### src/rtl/dm_stage_lsu.sv
// MIPS32 data-memory stage LSU: EX/DM request -> dmem req/ready, load align/extend, store lane enables.
// Latency: non-memory ops 0 added cycles; memory ops IDLE + >=1 ACCESS + DONE (3 cycles minimum).
// Backpressure: dm_stall holds upstream and DM/WB until DONE; `define DM_TIMEOUT_EN bounds ACCESS and adds bus_err.
module dm_stage_lsu #(
    parameter int TIMEOUT_CYCLES = 16
) (
    input  logic        clk,
    input  logic        rst_n,
    input  logic        valid_ex_dm,
    input  logic        mem_r_en_ex_dm,
    input  logic        mem_w_en_ex_dm,
    input  logic [1:0]  mem_size_ex_dm,
    input  logic        mem_unsigned_ex_dm,
    input  logic [31:0] alu_result_ex_dm,
    input  logic [31:0] mem_data_w_ex_dm,
    output logic        dmem_req,
    output logic        dmem_we,
    output logic [31:0] dmem_addr,
    output logic [3:0]  dmem_be,
    output logic [31:0] dmem_wdata,
    input  logic        dmem_ready,
    input  logic [31:0] dmem_rdata,
    output logic [31:0] regfile_data_w,
    output logic        dm_stall,
    output logic        misalign_exc
`ifdef DM_TIMEOUT_EN
    ,
    output logic        bus_err
`endif
);

    typedef enum logic [1:0] {IDLE = 2'd0, ACCESS = 2'd1, DONE = 2'd2} state_t;

    state_t      state_q, state_d;
    logic [31:0] ld_q;
    logic        mem_op, misalign, go, is_load, tmo_hit;
    logic [3:0]  be_d;
    logic [31:0] wdata_d, ld_ext;
    logic [7:0]  ld_byte;
    logic [15:0] ld_half;

    assign mem_op   = valid_ex_dm & (mem_r_en_ex_dm | mem_w_en_ex_dm);
    assign misalign = ((mem_size_ex_dm == 2'b01) & alu_result_ex_dm[0]) |
                      (mem_size_ex_dm[1] & (alu_result_ex_dm[1:0] != 2'b00));
    assign go       = mem_op & ~misalign;
    // A simultaneous read and write is treated as a store.
    assign is_load  = mem_r_en_ex_dm & ~mem_w_en_ex_dm;

`ifdef DM_TIMEOUT_EN
    localparam int CW = $clog2(TIMEOUT_CYCLES + 1);
    logic [CW-1:0] tmo_cnt_q;

    assign tmo_hit = (state_q == ACCESS) && !dmem_ready && (tmo_cnt_q == CW'(TIMEOUT_CYCLES - 1));

    always_ff @(posedge clk or posedge rst_n) begin
        if (rst_n) begin
            tmo_cnt_q <= '0;
            bus_err   <= 1'b0;
        end else begin
            if (state_q == IDLE)
                tmo_cnt_q <= '0;
            else if (state_q == ACCESS && !dmem_ready)
                tmo_cnt_q <= tmo_cnt_q + 1'b1;
            if (tmo_hit)
                bus_err <= 1'b1;
            else if (state_q == DONE)
                bus_err <= 1'b0;
        end
    end
`else
    assign tmo_hit = 1'b0;
`endif

    always_comb begin
        be_d    = 4'b1111;
        wdata_d = mem_data_w_ex_dm;
        case (mem_size_ex_dm)
            2'b00: begin
                be_d    = 4'b0001 << alu_result_ex_dm[1:0];
                wdata_d = {4{mem_data_w_ex_dm[7:0]}};
            end
            2'b01: begin
                be_d    = alu_result_ex_dm[1] ? 4'b1100 : 4'b0011;
                wdata_d = {2{mem_data_w_ex_dm[15:0]}};
            end
            default: ;
        endcase
        if (!mem_w_en_ex_dm)
            wdata_d = '0;
    end

    // EX/DM is frozen by dm_stall, so its size/address still describe the load during DONE.
    always_comb begin
        ld_byte = ld_q[{alu_result_ex_dm[1:0], 3'b000} +: 8];
        ld_half = alu_result_ex_dm[1] ? ld_q[31:16] : ld_q[15:0];
        case (mem_size_ex_dm)
            2'b00:   ld_ext = {{24{ld_byte[7] & ~mem_unsigned_ex_dm}}, ld_byte};
            2'b01:   ld_ext = {{16{ld_half[15] & ~mem_unsigned_ex_dm}}, ld_half};
            default: ld_ext = ld_q;
        endcase
    end

    always_ff @(posedge clk or posedge rst_n) begin
        if (rst_n)
            state_q <= IDLE;
        else
            state_q <= state_d;
    end

    always_comb begin
        state_d = state_q;
        case (state_q)
            IDLE:    if (go) state_d = ACCESS;
            ACCESS:  if (dmem_ready || tmo_hit) state_d = DONE;
            DONE:    state_d = IDLE;
            default: state_d = IDLE;
        endcase
    end

    always_comb begin
        dm_stall       = ((state_q == IDLE) && go) || (state_q == ACCESS);
        misalign_exc   = (state_q == IDLE) && mem_op && misalign;
        regfile_data_w = ((state_q == DONE) && is_load) ? ld_ext : alu_result_ex_dm;
    end

    always_ff @(posedge clk or posedge rst_n) begin
        if (rst_n) begin
            dmem_req   <= 1'b0;
            dmem_we    <= 1'b0;
            dmem_addr  <= '0;
            dmem_be    <= '0;
            dmem_wdata <= '0;
            ld_q       <= '0;
        end else begin
            case (state_q)
                IDLE: if (go) begin
                    dmem_req   <= 1'b1;
                    dmem_we    <= mem_w_en_ex_dm;
                    dmem_addr  <= {alu_result_ex_dm[31:2], 2'b00};
                    dmem_be    <= be_d;
                    dmem_wdata <= wdata_d;
                end
                ACCESS: if (dmem_ready) begin
                    dmem_req <= 1'b0;
                    ld_q     <= dmem_rdata;
                end else if (tmo_hit) begin
                    dmem_req <= 1'b0;
                    ld_q     <= '0;
                end
                default: ;
            endcase
        end
    end

endmodule

### config.mk
export PLATFORM = asap7
export DESIGN_NAME = dm_stage_lsu
export DESIGN_NICKNAME = d
export VERILOG_FILES = /design/src/rtl/dm_stage_lsu.sv
export SDC_FILE = /design/constraint.sdc
export NUM_CORES = 1
export LEC_CHECK = 0
export BUFFER_PORTS_ARGS = -buffer_cell BUFx4_ASAP7_75t_R
export CORE_AREA = 1.2 1.2 16.6 16.8
export CORNER = BC
export CTS_CLUSTER_SIZE = 10
export DETAILED_ROUTE_END_ITERATION = 10
export DIE_AREA = 0 0 17.8 18
export GPL_TIMING_DRIVEN = 0
export PLACE_DENSITY = 0.66
export SYNTH_ARGS = -nofsm -noshare
export SYNTH_HDL_FRONTEND = slang
export SYNTH_SLANG_ARGS = --single-unit
### constraint.sdc
# times in ps, capacitances in fF
create_clock -name clk -period 270 [get_ports clk]
set_clock_uncertainty 5 [all_clocks]
set_input_delay 27 -clock clk [delete_from_list [all_inputs] [get_ports clk]]
set_output_delay 27 -clock clk [all_outputs]
set_load 3 [all_outputs]
# Word-level counts from Yosys, hierarchy flattened
# Index checks and enable logic that the tools add are counted.
word_totals:
  register_bits: 102
  latchBits: 0
  mem_bits_rw: 0
  romBits: 0
  inputBits: 105
  out_inout_bits: 104
  elab_cells: 53
  n_memories: 0
op_classes:
  n_addsub: 0
  n_mul: 0
  div_mod_pow: 0
  order_cmp: 0
  n_eq_ne: 5
  shift: 2
  n_mux: 14
  bitwise_logic: 12
  reduce_logical: 13
ops:
  columns: ["op", "count"]
  rows:
  - ["32-bit one-hot mux with 2 select lines", 2]
  - ["32-bit 2-to-1 mux", 3]
  - ["32-bit by 6-bit indexed part select with 8-bit output", 1]
  - ["16-bit 2-to-1 mux", 1]
  - ["4-bit one-hot mux with 2 select lines", 1]
  - ["1-bit bitwise AND", 7]
  - ["2-bit AND reduction", 3]
  - ["2-bit by 1-bit equality test with 1-bit output (second input constant)", 2]
  - ["1-bit logical AND", 4]
  - ["2-bit zero test", 2]
  - ["2-bit 2-to-1 mux", 2]
  - ["4-bit 2-to-1 mux", 1]
  - ["2-bit != test (second input constant)", 2]
  - ["2-bit one-hot mux with 2 select lines", 1]
  - ["2-bit nonzero test", 2]
  - ["1-bit by 2-bit << shifter with 4-bit output (first input constant)", 1]
  - ["1-bit inverter", 3]
  - ["3-bit AND reduction", 1]
  - ["2-bit equality test (second input constant)", 1]
  - ["1-bit 2-to-1 mux", 2]
  - ["1-bit OR", 2]
  - ["1-bit one-hot mux with 2 select lines", 1]
  - ["1-bit logical OR", 1]

# Longest topological paths before layout
# Gate-level depths: netlist (run 1).
logic_depth:
  depth_word: 7
  mapped_depth: 7
  mapped_depth_nobuf: 4

# Least setup slack after synthesis (run 1)
# Ideal clock, no wire load.
synth_path:
  path_type: "register to output"
  startpoint: "reg state_q[1]"
  endpoint: "out dm_stall"
  arrival_ps: 159.7
  path_slack_ps: 78.3
  stages_incl_launch_ff: 7
  n_path_buf: 2
  cell_sequence: "DFFASRHQNx1 -> OA211x2 -> NAND2x1 -> OR3x1 -> BUFx6f -> BUFx6f -> OAI21x1"
synth_via:
  elab_chain_cells: 3
  word_cells_on_any_way: 4
  classes_between: "eq/ne (1); reduce/logical (3)"
synth_rtl:
  columns: ["element", "line_no", "source"]
  rows:
  - ["from (decl)", "34", "state_t state_q, state_d;"]
  - ["from (signal assigned)", "107", "state_q <= state_d;"]
  - ["2-bit zero test", "121", "dm_stall = ((state_q == IDLE) && go) || (state_q == ACCESS);"]
  - ["1-bit logical AND", "121", null]
  - ["1-bit logical OR (*)", "121", null]
  - ["to (decl)", "24", "output logic dm_stall,"]
# Mark *: on every way between the ends. The rest lies on a longest branch, timed or not.

# Worst setup path in the final report (run 1)
layout_path:
  startpoint: "reg ld_q[15]"
  endpoint: "out regfile_data_w[17]"
layout_via:
  elab_chain_cells: 4
  word_cells_on_any_way: 6
  classes_between: "shift (1); mux (3); bitwise (2)"
layout_rtl:
  columns: ["element", "line_no", "source"]
  rows:
  - ["from (decl)", "35", "logic [31:0] ld_q;"]
  - ["from (signal assigned)", "145", "ld_q <= dmem_rdata;"]
  - ["32-bit by 6-bit indexed part select with 8-bit output or 16-bit 2-to-1 mux (tied branches)", "94, 95", null]
  - ["1-bit bitwise AND (on tied branches)", "97, 98", null]
  - ["32-bit one-hot mux with 2 select lines (*)", "96", "case (mem_size_ex_dm)"]
  - ["32-bit 2-to-1 mux (*)", "123", "regfile_data_w = ((state_q == DONE) && is_load) ? ld_ext : alu_result_ex_dm;"]
  - ["to (decl)", "23", "output logic [31:0] regfile_data_w,"]
# Marks and branches as above.

==> results of run 1 <==
## worst max path at each step
stage,start,end,slack (ps),cells after the start
2_1_floorplan,rst_n,dmem_addr[10]$_DFFE_PP0P_,51,1
3_5_place_dp,state_q[0]$_DFFE_PP0P_,dm_stall,47,7
3_3_place_gp,rst_n,dmem_addr[11]$_DFFE_PP0P_,-24,2
6_report,ld_q[15]$_DFFE_PP0P_,regfile_data_w[17],5,7
4_1_cts,state_q[0]$_DFFE_PP0P_,regfile_data_w[7],1,6
5_1_grt,ld_q[15]$_DFFE_PP0P_,regfile_data_w[17],0.4,7
## Yosys cell counts (all sizes together)
| master | instances |
|---|---|
| BUF | 57 |
| AND3 | 11 |
| OR3 | 4 |
| AO222 | 2 |
| AND2 | 33 |
| OA21 | 114 |
| AND4 | 2 |
| OAI22 | 7 |
| AO22 | 25 |
| OR4 | 2 |
| NAND3 | 1 |
| OA31 | 7 |
| NAND2 | 16 |
| TIEHI | 1 |
| DFFASRHQN | 102 |
| INV | 103 |
| OAI21 | 2 |
| OA22 | 9 |
| OA211 | 3 |
| AO221 | 19 |
| TIELO | 1 |
| AO32 | 8 |
| OR2 | 56 |
| AO21 | 90 |
| NOR2 | 12 |
## stage by stage
step / std cells / power (W) / worst slack (ps)
final: 1242 / 0.00230 / 4.54
after global routing: 1242 / 0.00238 / 0.428
after CTS: 1228 / 0.00230 / 1.43
after detailed placement: 1107 / 0.00194 / 47.0
after global placement: 1105 / 0.00194 / -24.1
after floorplan: 789 / 0.00159 / 50.6
## what timing repair did
item,CTS,global route
setup buffers,1,3
endpoints found under the setup margin,13,26
gates resized for setup,2,4
pin swaps,1,2
hold buffers,105,10
gates cloned,0,1
endpoints found under the hold margin,96,10
## report_power, final
part	internal, W	switching [W]
Clock	0.000117	0.000220
Combinational	0.000620	0.000510
Sequential	0.000756	0.0000807
Total	0.00149	0.000811
## sequential cells by signal, summed over array words and instances (netlist names)
| register | flops |
|---|---|
| dmem_addr | 30 |
| dmem_be | 4 |
| state_q | 2 |
| ld_q | 32 |
| dmem_wdata | 32 |
| dmem_req | 1 |
| dmem_we | 1 |
## logic make-up after synthesis
group | after synthesis
AO/OA/AOI/OAI | 286
buffers and inverters | 160
flip-flops | 102
other | 2
AND/OR/NAND/NOR | 137
## layer usage
| metal | global-route usage [%] | vias up | wire length, um |
|---|---|---|---|
| M6 | 0 | 0 | 0 |
| M7 | 0 | - | 0 |
| M3 | 19.1 | 514 | 1230 |
| M4 | 2.30 | 174 | 232 |
| M1 | - | 3091 | - |
| M2 | 23.7 | 4417 | 1070 |
| M5 | 4.72 | 0 | 209 |
## critical path, delay by kind of cell, from the launching register on
family / cells / cell delay [ps]
DFF: 1 / 42
buffers and inverters: 4 / 63
AOI/OAI and AO/OA: 3 / 72
## layout make-up
| class | count | share of cell area (%) |
|---|---|---|
| buffer | 56 | 3.91 |
| clock buffer | 10 | 0.825 |
| clock inverter | 6 | 0.792 |
| inverter | 103 | 3.42 |
| multi-input combinational | 423 | 33.2 |
| sequential | 102 | 29.2 |
| tap | 114 | 2.51 |
| tie | 104 | 3.43 |
| timing repair buffer | 324 | 22.7 |
==> results by group, run 1 <==
Status
  – Status: finished, final reports clean

Logic synthesis
  – Largest area contributor in the netlist: DFFASRHQNx1
  – XOR/XNOR Fraction of Synth Area: 0%
  – YS warnings: 1
  – Main combinational cell family by area after synthesis: compound AO/OA/AOI/OAI gates
  – Compound-Gate Fraction of Synth Area: 34.1%
  – Synth Area per Inst: 0.135 um2
  – Post-synthesis register bit count: 102
  – Post-Syn Area: 92.4 um2
  – Simple-gate share of the synthesized area: 13.3%
  – Synth cell types: 32
  – Seq/Total Area, Yosys: 41.8%
  – Gate Count Post-Synth: 687
  – Post-synth top area share: 41.8%
  – Top cells by area, synth: DFFASRHQNx1 (42%), OA21x2 (13%), AO21x1 (8.5%)
  – Adder-cell share of the synthesized area: 0%

STA
  – Final hold violation count: 0
  – Peak Freq: 3770 MHz
  – Final setup fails: 0
  – Setup TNS: 0 ps
  – Pins over their slew limit: 0
  – Worst slew pin tran: 92.4 ps
  – Worst hold slack: 0.470 ps
  – Final period util: 98.3%
  – Relative slew slack: 71.1%
  – Final Critical Period: 265 ps
  – RSZ-0062 raised after global routing: false

Floorplan
  – Core ar.: 236 um2
  – Die W: 17.8 um
  – Die Height: 18 um
  – I/O pins: 209
  – Die area: 320 um2
  – Initial Util: 39.2%
  – Number of core rows: 57

Power and ir drop
  – Power per cell area: 17400 mW/mm2
  – VDD IR max: 0.00587 V
  – Pleak: 72.5 nW

Drt
  – Wirelength, routed: 2750 um
  – # DRC: 0
  – Vias: 8196
  – DR WL/cell: 2.21 um
  – ANT nets after route: 0
  – Post-DR vias/cell: 6.60
  – TritonRoute pass-1 iters: 4
  – DR iter-0 viols: 137

Clock network
  – CTS tree: built
  – Clock Path Buffers: 2
  – Clock transition at path regs: 25 ps
  – Num CTS Buffers: 9
  – H-tree Lvls: 3
  – Clk sinks: 102
  – Root Buffer: BUFx4
  – Clock latency on the worst-skew pair: 50 ps

Worst setup path
  – Critical path type: flip-flop to primary output
  – CP Max Fanout: 10
  – CP max stage cell: DFFASRHQNx1
  – Setup crit end kind: primary output
  – R2r setup slk: 48 ps
  – Crit path DAT: 233 ps
  – FF-to-FF path depth: 7
  – Crit start category: flip-flop
  – Capture point of the worst reg-to-reg path: dmem_addr[10]$_DFFE_PP0P_
  – R2R Path Start: state_q[0]$_DFFE_PP0P_
  – Max incr delay on CP: 42 ps
  – CP required: 238 ps
  – Critical-path cell list: INVx1 -> OA21x2 -> AO32x1 -> BUFx6f -> BUFx6f -> OA21x2 -> BUFx4

Placed design
  – DP HPWL: 2160 um
  – I/O Buffers: 202
  – DP Area: 121 um2
  – Final Wtd Congestion: 0.599

Cells and area
  – Area Overhead vs Synth: 43.4%
  – Final core utilization: 56.1%
  – Share of cells above drive strength 1: 57.3%
  – Commonest non-fill, non-tap cell in the layout: BUFx4
  – Area of the multi-input gates: 44.1 um2
  – FILL cells: 1343
  – Fin area: 133 um2
  – Most frequent cells in the layout: BUFx4 (211), BUFx2 (149), OA21x2 (114), DFFASRHQNx1 (102), TIEHIx1 (102)
  – Sequential cell area: 38.7 um2
  – # diodes: 0
  – Final nets: 1228

GRT
  – Total gr overflow: 0
  – Number of global-route vias before repair: 7559
  – Largest net degree at the start of global routing: 40
  – Gr usage total: 10.1%
  – Global-route wire length before repair: 4090 um

Min path
  – Hold Path Class: input pin to asynchronous set/reset pin

Job
  – Max Cap Viol: 0
No activity file was read; power rests on OpenSTA's default activity.
==> run 2, diff against run 1 <==
--- a/config.mk
+++ b/config.mk
@@ -13,6 +13,7 @@
 export DIE_AREA = 0 0 17.8 18
 export GPL_TIMING_DRIVEN = 0
 export PLACE_DENSITY = 0.66
+export RECOVER_POWER = 100
 export SYNTH_ARGS = -nofsm -noshare
 export SYNTH_HDL_FRONTEND = slang
 export SYNTH_SLANG_ARGS = --single-unit
==> run 2 against run 1 <==
Effect of this change:
- sequential share of layout area increased by 0.27 points
- power shrank 0.74%
- largest cell class unchanged
- critical path type unchanged
- clock power is essentially flat
==> results by group, run 2 (synthesis gave the netlist of run 1 again) <==
Clock network
  – Clock Path Buffers: 2 (unchanged)
  – Clk sinks: 102 (unchanged)
  – H-tree Lvls: 3 (unchanged)
  – CTS tree: built
  – Clock transition at path regs: 25 ps (about the same)
  – Root Buffer: BUFx4
  – Num CTS Buffers: 9 (unchanged)
  – Clock latency on the worst-skew pair: 51 ps (about the same)

Job
  – Max Cap Viol: 0 (unchanged)

Cells and area
  – Area Overhead vs Synth: 42.1%
  – Final core utilization: 55.6% (-0.51 points)
  – FILL cells: 1353 (+0.74%)
  – Area of the multi-input gates: 43.8 um2 (-0.63%)
  – Largest registers: dmem_wdata: 32 flops, ld_q: 32 flops, dmem_addr: 30 flops
  – Final nets: 1228 (unchanged)
  – Commonest non-fill, non-tap cell in the layout: BUFx4
  – Share of cells above drive strength 1: 55.9% (-1.4 points)
  – Sequential cell area: 38.7 um2 (unchanged)
  – Most frequent cells in the layout: BUFx4 (211), BUFx2 (160), OA21x2 (114)
  – Fin area: 131 um2 (-0.91%)
  – # diodes: 0 (unchanged)

STA
  – Final Critical Period: 265 ps (-0.181 ps)
  – Peak Freq: 3770 MHz (about the same)
  – Relative slew slack: 53.2% (-18 points)
  – Pins over their slew limit: 0 (unchanged)
  – Final hold violation count: 0 (unchanged)
  – RSZ-0062 raised after global routing: false
  – Setup TNS: 0 ps (unchanged)
  – Worst hold slack: 1.44 ps (+0.970 ps)
  – Final setup fails: 0 (unchanged)
  – Worst slew pin tran: 150 ps (+57.3 ps)
  – Final period util: 98.3% (about the same)

Drt
  – Post-DR vias/cell: 6.62 (+0.28%)
  – TritonRoute pass-1 iters: 4 (unchanged)
  – DR WL/cell: 2.21 um (-0.22%)
  – WL M2: 1080 um (+0.37%)
  – Vias: 8219 (+0.28%)
  – DR iter-0 viols: 151 (+10%)
  – Highest routed metal layer: M5
  – WL M3: 1230 um (about the same)
  – Wirelength, routed: 2740 um (-0.22%)
  – M4 wire length: 227 um (-2.2%)
  – # DRC: 0 (unchanged)
  – ANT nets after route: 0 (unchanged)

Worst setup path
  – Critical path type: flip-flop to primary output
  – Crit path DAT: 233 ps (about the same)
  – Setup crit end kind: primary output
  – Crit start category: flip-flop
  – CP required: 238 ps (about the same)
  – CP Max Fanout: 10 (unchanged)

Floorplan
  – I/O pins: 209 (unchanged)
  – Die W: 17.8 um (unchanged)
  – Core ar.: 236 um2 (unchanged)
  – Die area: 320 um2 (unchanged)
  – Number of core rows: 57 (unchanged)
  – Die Height: 18 um (unchanged)
  – Initial Util: 39.2% (unchanged)

Power and ir drop
  – Pleak: 70.5 nW (-2.7%)
  – VDD IR max: 0.00587 V (about the same)
  – Power per cell area: 17400 mW/mm2 (+0.17%)

GRT
  – Total gr overflow: 0 (unchanged)
  – Number of global-route vias before repair: 7559 (unchanged)
  – Gr usage total: 10.1% (unchanged)
  – Largest net degree at the start of global routing: 40 (unchanged)
  – Global-route wire length before repair: 4090 um (unchanged)

Placed design
  – Final Wtd Congestion: 0.599 (unchanged)
  – DP HPWL: 2160 um (unchanged)
  – I/O Buffers: 202 (unchanged)
  – DP Area: 121 um2 (unchanged)

Min path
  – Hold Path Class: input pin to flip-flop

Status
  – Status: finished, final reports clean
==> run 2: per-stage QoR <==
| stage | power, W | instances | setup WS, ps |
|---|---|---|---|
| floorplan | 0.00159 | 789 | 50.6 |
| global placement | 0.00194 | 1105 | -24.1 |
| detailed placement | 0.00194 | 1107 | 47.0 |
| CTS | 0.00230 | 1228 | 1.43 |
| global route | 0.00236 | 1242 | 0.392 |
| finish | 0.00229 | 1242 | 4.72 |
==> run 2: worst max-delay path: stages (launching register included) <==
cell and delay [ps]:
DFFASRHQNx1 42, INVx1 11, OA21x2 26, AO32x1 28, BUFx6f 16, BUFx6f 16
OA21x2 18, BUFx4 20
==> run 2: cell type report <==
| cell class | instances | area share (%) |
|---|---|---|
| plain buffers | 56 | 3.64 |
| repair buffers | 324 | 22.5 |
| tie cells | 104 | 3.46 |
| multi-input cells | 423 | 33.3 |
| inverters | 103 | 3.44 |
| flip-flops and latches | 102 | 29.4 |
| clock inverters | 6 | 0.799 |
| clock buffers | 10 | 0.833 |
| well taps | 114 | 2.53 |
==> run 2: path summary, 6_finish.rpt <==
kind	to	slack [ps]	cells past startpoint	startpoint
max	regfile_data_w[17]	5	7	ld_q[15]$_DFFE_PP0P_
min	dmem_addr[3]$_DFFE_PP0P_	1	3	alu_result_ex_dm[3]
min in group asynchronous	dmem_wdata[21]$_DFFE_PP0P_	19	3	rst_n
max reg2reg	dmem_addr[10]$_DFFE_PP0P_	24	7	state_q[0]$_DFFE_PP0P_
max in group asynchronous	ld_q[26]$_DFFE_PP0P_	127	4	rst_n
min reg2reg	dmem_wdata[14]$_DFFE_PP0P_	43	2	dmem_wdata[14]$_DFFE_PP0P_
==> run 2: layer usage <==
| layer | vias up | track usage (%) |
|---|---|---|
| M1 | 3091 | - |
| M2 | 4443 | 23.7 |
| M3 | 511 | 19.1 |
| M4 | 174 | 2.30 |
| M5 | 0 | 4.72 |
| M6 | 0 | 0 |
| M7 | - | 0 |
==> run 2: power breakdown <==
part | internal, W | switching (W)
clock network | 0.000117 | 0.000219
logic | 0.000606 | 0.000507
registers | 0.000757 | 0.0000807
==> run 2: what timing repair did <==
action,4_1_cts,5_1_grt
hold endpoints to repair,96,10
setup endpoints to repair,13,26
cloned,0,1
setup buffers,1,3
hold buffers,105,10
pin swaps,1,2
resized for setup,2,4
==> run 3, diff against run 2 <==
--- a/config.mk
+++ b/config.mk
@@ -12,7 +12,6 @@
 export DETAILED_ROUTE_END_ITERATION = 10
 export DIE_AREA = 0 0 17.8 18
 export GPL_TIMING_DRIVEN = 0
-export PLACE_DENSITY = 0.66
 export RECOVER_POWER = 100
 export SYNTH_ARGS = -nofsm -noshare
 export SYNTH_HDL_FRONTEND = slang
==> run 3 against run 2 <==
Effect of this change:
- fmax is 1.3% higher
- die area stayed put
- final cell count unchanged
- design area grew 0.40%
- sequential cell count did not move
- setup slack improved by 3.3 ps
- clock power about the same
- power up 0.40%
- critical path depth did not move
- global-route usage up 0.36 points
- non-clock buffer count stayed put
- critical path type unchanged
- critical endpoint is now regfile_data_w[21]
- largest cell class unchanged
==> results by group, run 3 (synthesis gave the netlist of run 1 again) <==
Status
  – Status: finished, final reports clean

GRT
  – Number of global-route vias before repair: 7682 (+1.6%)
  – Global-route wire length before repair: 4210 um (+3.1%)
  – Gr usage total: 10.5% (+0.36 points)
  – Global Route M4 Usage: 3.16% (+0.86 points)
  – Busiest grt layer: M2
  – Global Route M3 Usage: 19.3% (+0.13 points)
  – Total gr overflow: 0 (unchanged)
  – Largest net degree at the start of global routing: 41 (+2.5%)
  – M2 Resource Use GR: 25.3% (+1.7 points)

Min path
  – Hold EP: dmem_addr[4]$_DFFE_PP0P_
  – WHS Path Cells: 3 (unchanged)
  – Hold Crit Start: alu_result_ex_dm[4]
  – Hold Path Class: input pin to flip-flop

STA
  – RSZ-0062 raised after global routing: false
  – Setup WS post-layout: 8.02 ps (+3.30 ps)
  – Worst slew pin tran: 219 ps (+69.4 ps)
  – Pins over their slew limit: 0 (unchanged)
  – Relative slew slack: 31.6% (-22 points)
  – Final period util: 97.0% (-1.2 points)
  – Final Critical Period: 262 ps (-3.30 ps)
  – Final hold violation count: 0 (unchanged)
  – Peak Freq: 3820 MHz (+1.3%)
  – Final setup fails: 0 (unchanged)

Placed design
  – Final Wtd Congestion: 0.564 (-6.0%)
  – Worst slack, placed: 46.1 ps (-0.904 ps)
  – Number of placed cells counting well taps: 1107 (unchanged)
  – DP HPWL: 2200 um (+1.9%)
  – I/O Buffers: 202 (unchanged)

Worst setup path
  – Capture point of the worst reg-to-reg path: dmem_wdata[23]$_DFFE_PP0P_
  – CP required: 238 ps (about the same)
  – R2r setup slk: 45 ps (+21 ps)
  – Crit path DAT: 230 ps (-3 ps)
  – FF-to-FF path depth: 6 (-1)
  – Setup crit end kind: primary output
  – CP Max Fanout: 10 (unchanged)
  – Critical path type: flip-flop to primary output
  – R2R Path Start: state_q[0]$_DFFE_PP0P_
  – Crit start category: flip-flop

Cells and area
  – Cell Count, Final, Fillers Out: 1242 (unchanged)
  – # diodes: 0 (unchanged)
  – Largest registers: dmem_wdata: 32 flops, ld_q: 32 flops, dmem_addr: 30 flops
  – Final core utilization: 55.9% (+0.22 points)
  – Share of cells above drive strength 1: 55.9% (+0.089 points)
  – Final nets: 1228 (unchanged)
  – Most frequent cells in the layout: BUFx4 (211), BUFx2 (154), OA21x2 (114), DFFASRHQNx1 (102), TIEHIx1 (102)
  – Commonest non-fill, non-tap cell in the layout: BUFx4
  – Area Overhead vs Synth: 42.6%

Clock network
  – Root Buffer: BUFx4
  – CTS tree: built
  – Clock Path Buffers: 2 (unchanged)
  – Clock transition at path regs: 24 ps (about the same)
  – H-tree Lvls: 3 (unchanged)
  – Num CTS Buffers: 9 (unchanged)
  – Clk sinks: 102 (unchanged)
  – Clock latency on the worst-skew pair: 52 ps (about the same)

Drt
  – DR iter-0 viols: 200 (+32%)
  – # DRC: 0 (unchanged)
  – ANT nets after route: 0 (unchanged)
  – TritonRoute pass-1 iters: 4 (unchanged)
  – Post-DR vias/cell: 6.64 (+0.30%)
  – Vias: 8244 (+0.30%)
  – Wirelength, routed: 2790 um (+1.6%)
  – DR WL/cell: 2.24 um (+1.6%)

Floorplan
  – I/O pins: 209 (unchanged)
  – Initial Util: 39.2% (unchanged)
  – Number of core rows: 57 (unchanged)
  – Die Height: 18 um (unchanged)
  – Die W: 17.8 um (unchanged)
  – Die area: 320 um2 (unchanged)
  – Core ar.: 236 um2 (unchanged)

Power and ir drop
  – Power per cell area: 17400 mW/mm2 (about the same)
  – Pleak: 71.1 nW (+0.86%)
  – VDD IR max: 0.00501 V (-15%)

Job
  – Max Cap Viol: 0 (unchanged)
run 3: cell types whose count changed in the layout (fill, tap and decap cells not counted):
| cell | delta |
|---|---|
| BUFx3 | +2 |
| BUFx2 | -6 |
| BUFx8 | -1 |
| CKINVDCx6p67 | +2 |
| INVx1 | -1 |
| INVx2 | +1 |
| INVx3 | +1 |
| CKINVDCx5p33 | -1 |
| BUFx6f | +4 |
| INVx4 | -1 |
run 3: repair_timing:
action | CTS | global route
setup buffers | 2 | 3
resized for setup | 2 | 6
setup endpoints to repair | 26 | 26
pin swaps | 1 | 1
hold buffers | 111 | 4
endpoints found under the hold margin | 90 | 4
run 3: report_power, final:
part,internal [W],switching (W)
Clock,0.000106,0.000230
Combinational,0.000614,0.000510
Sequential,0.000757,0.0000797
Total,0.00148,0.000820
run 3: worst max path at each step:
stage,from,end
finish,ld_q[15]$_DFFE_PP0P_,regfile_data_w[21]
global route,ld_q[15]$_DFFE_PP0P_,regfile_data_w[17]
CTS,state_q[1]$_DFFE_PP0P_,regfile_data_w[15]
detailed placement,state_q[1]$_DFFE_PP0P_,dm_stall
global placement,rst_n,ld_q[20]$_DFFE_PP0P_
floorplan,rst_n,dmem_addr[10]$_DFFE_PP0P_
run 3: per-layer routing:
metal	share of wire [%]	wire length (um)
M3	44	1220
M2	41	1150
M7	0	0
M6	0	0
M5	6.2	174
M4	9.0	250
run 3: cell type report:
class	instances	area, um2
repair buffers	324	29.6
well taps	114	3.32
clock buffers	9	0.919
tie cells	104	4.55
inverters	103	4.53
clock inverters	7	1.41
flip-flops and latches	102	38.7
multi-input cells	423	43.8
fillers	1398	104
plain buffers	56	5.02
run 3: critical path, cell delays in order (launching register included):
cell	delay, ps
DFFASRHQNx1	42
INVx1	13
OA21x2	23
BUFx6f	15
BUFx2	21
AO221x1	24
OA21x2	17
BUFx4	20
run 3: stage by stage:
step / TNS (ps) / instance area, um2 / hold slack [ps] / power [W]
final: 0 / 132 / 2.17 / 0.00230
after global routing: 0 / 132 / 0.369 / 0.00238
after CTS: 0 / 132 / 0.0170 / 0.00231
after detailed placement: 0 / 121 / 43.1 / 0.00195
after global placement: -1912 / 121 / 42.9 / 0.00195
after floorplan: 0 / 96.9 / 23.8 / 0.00159
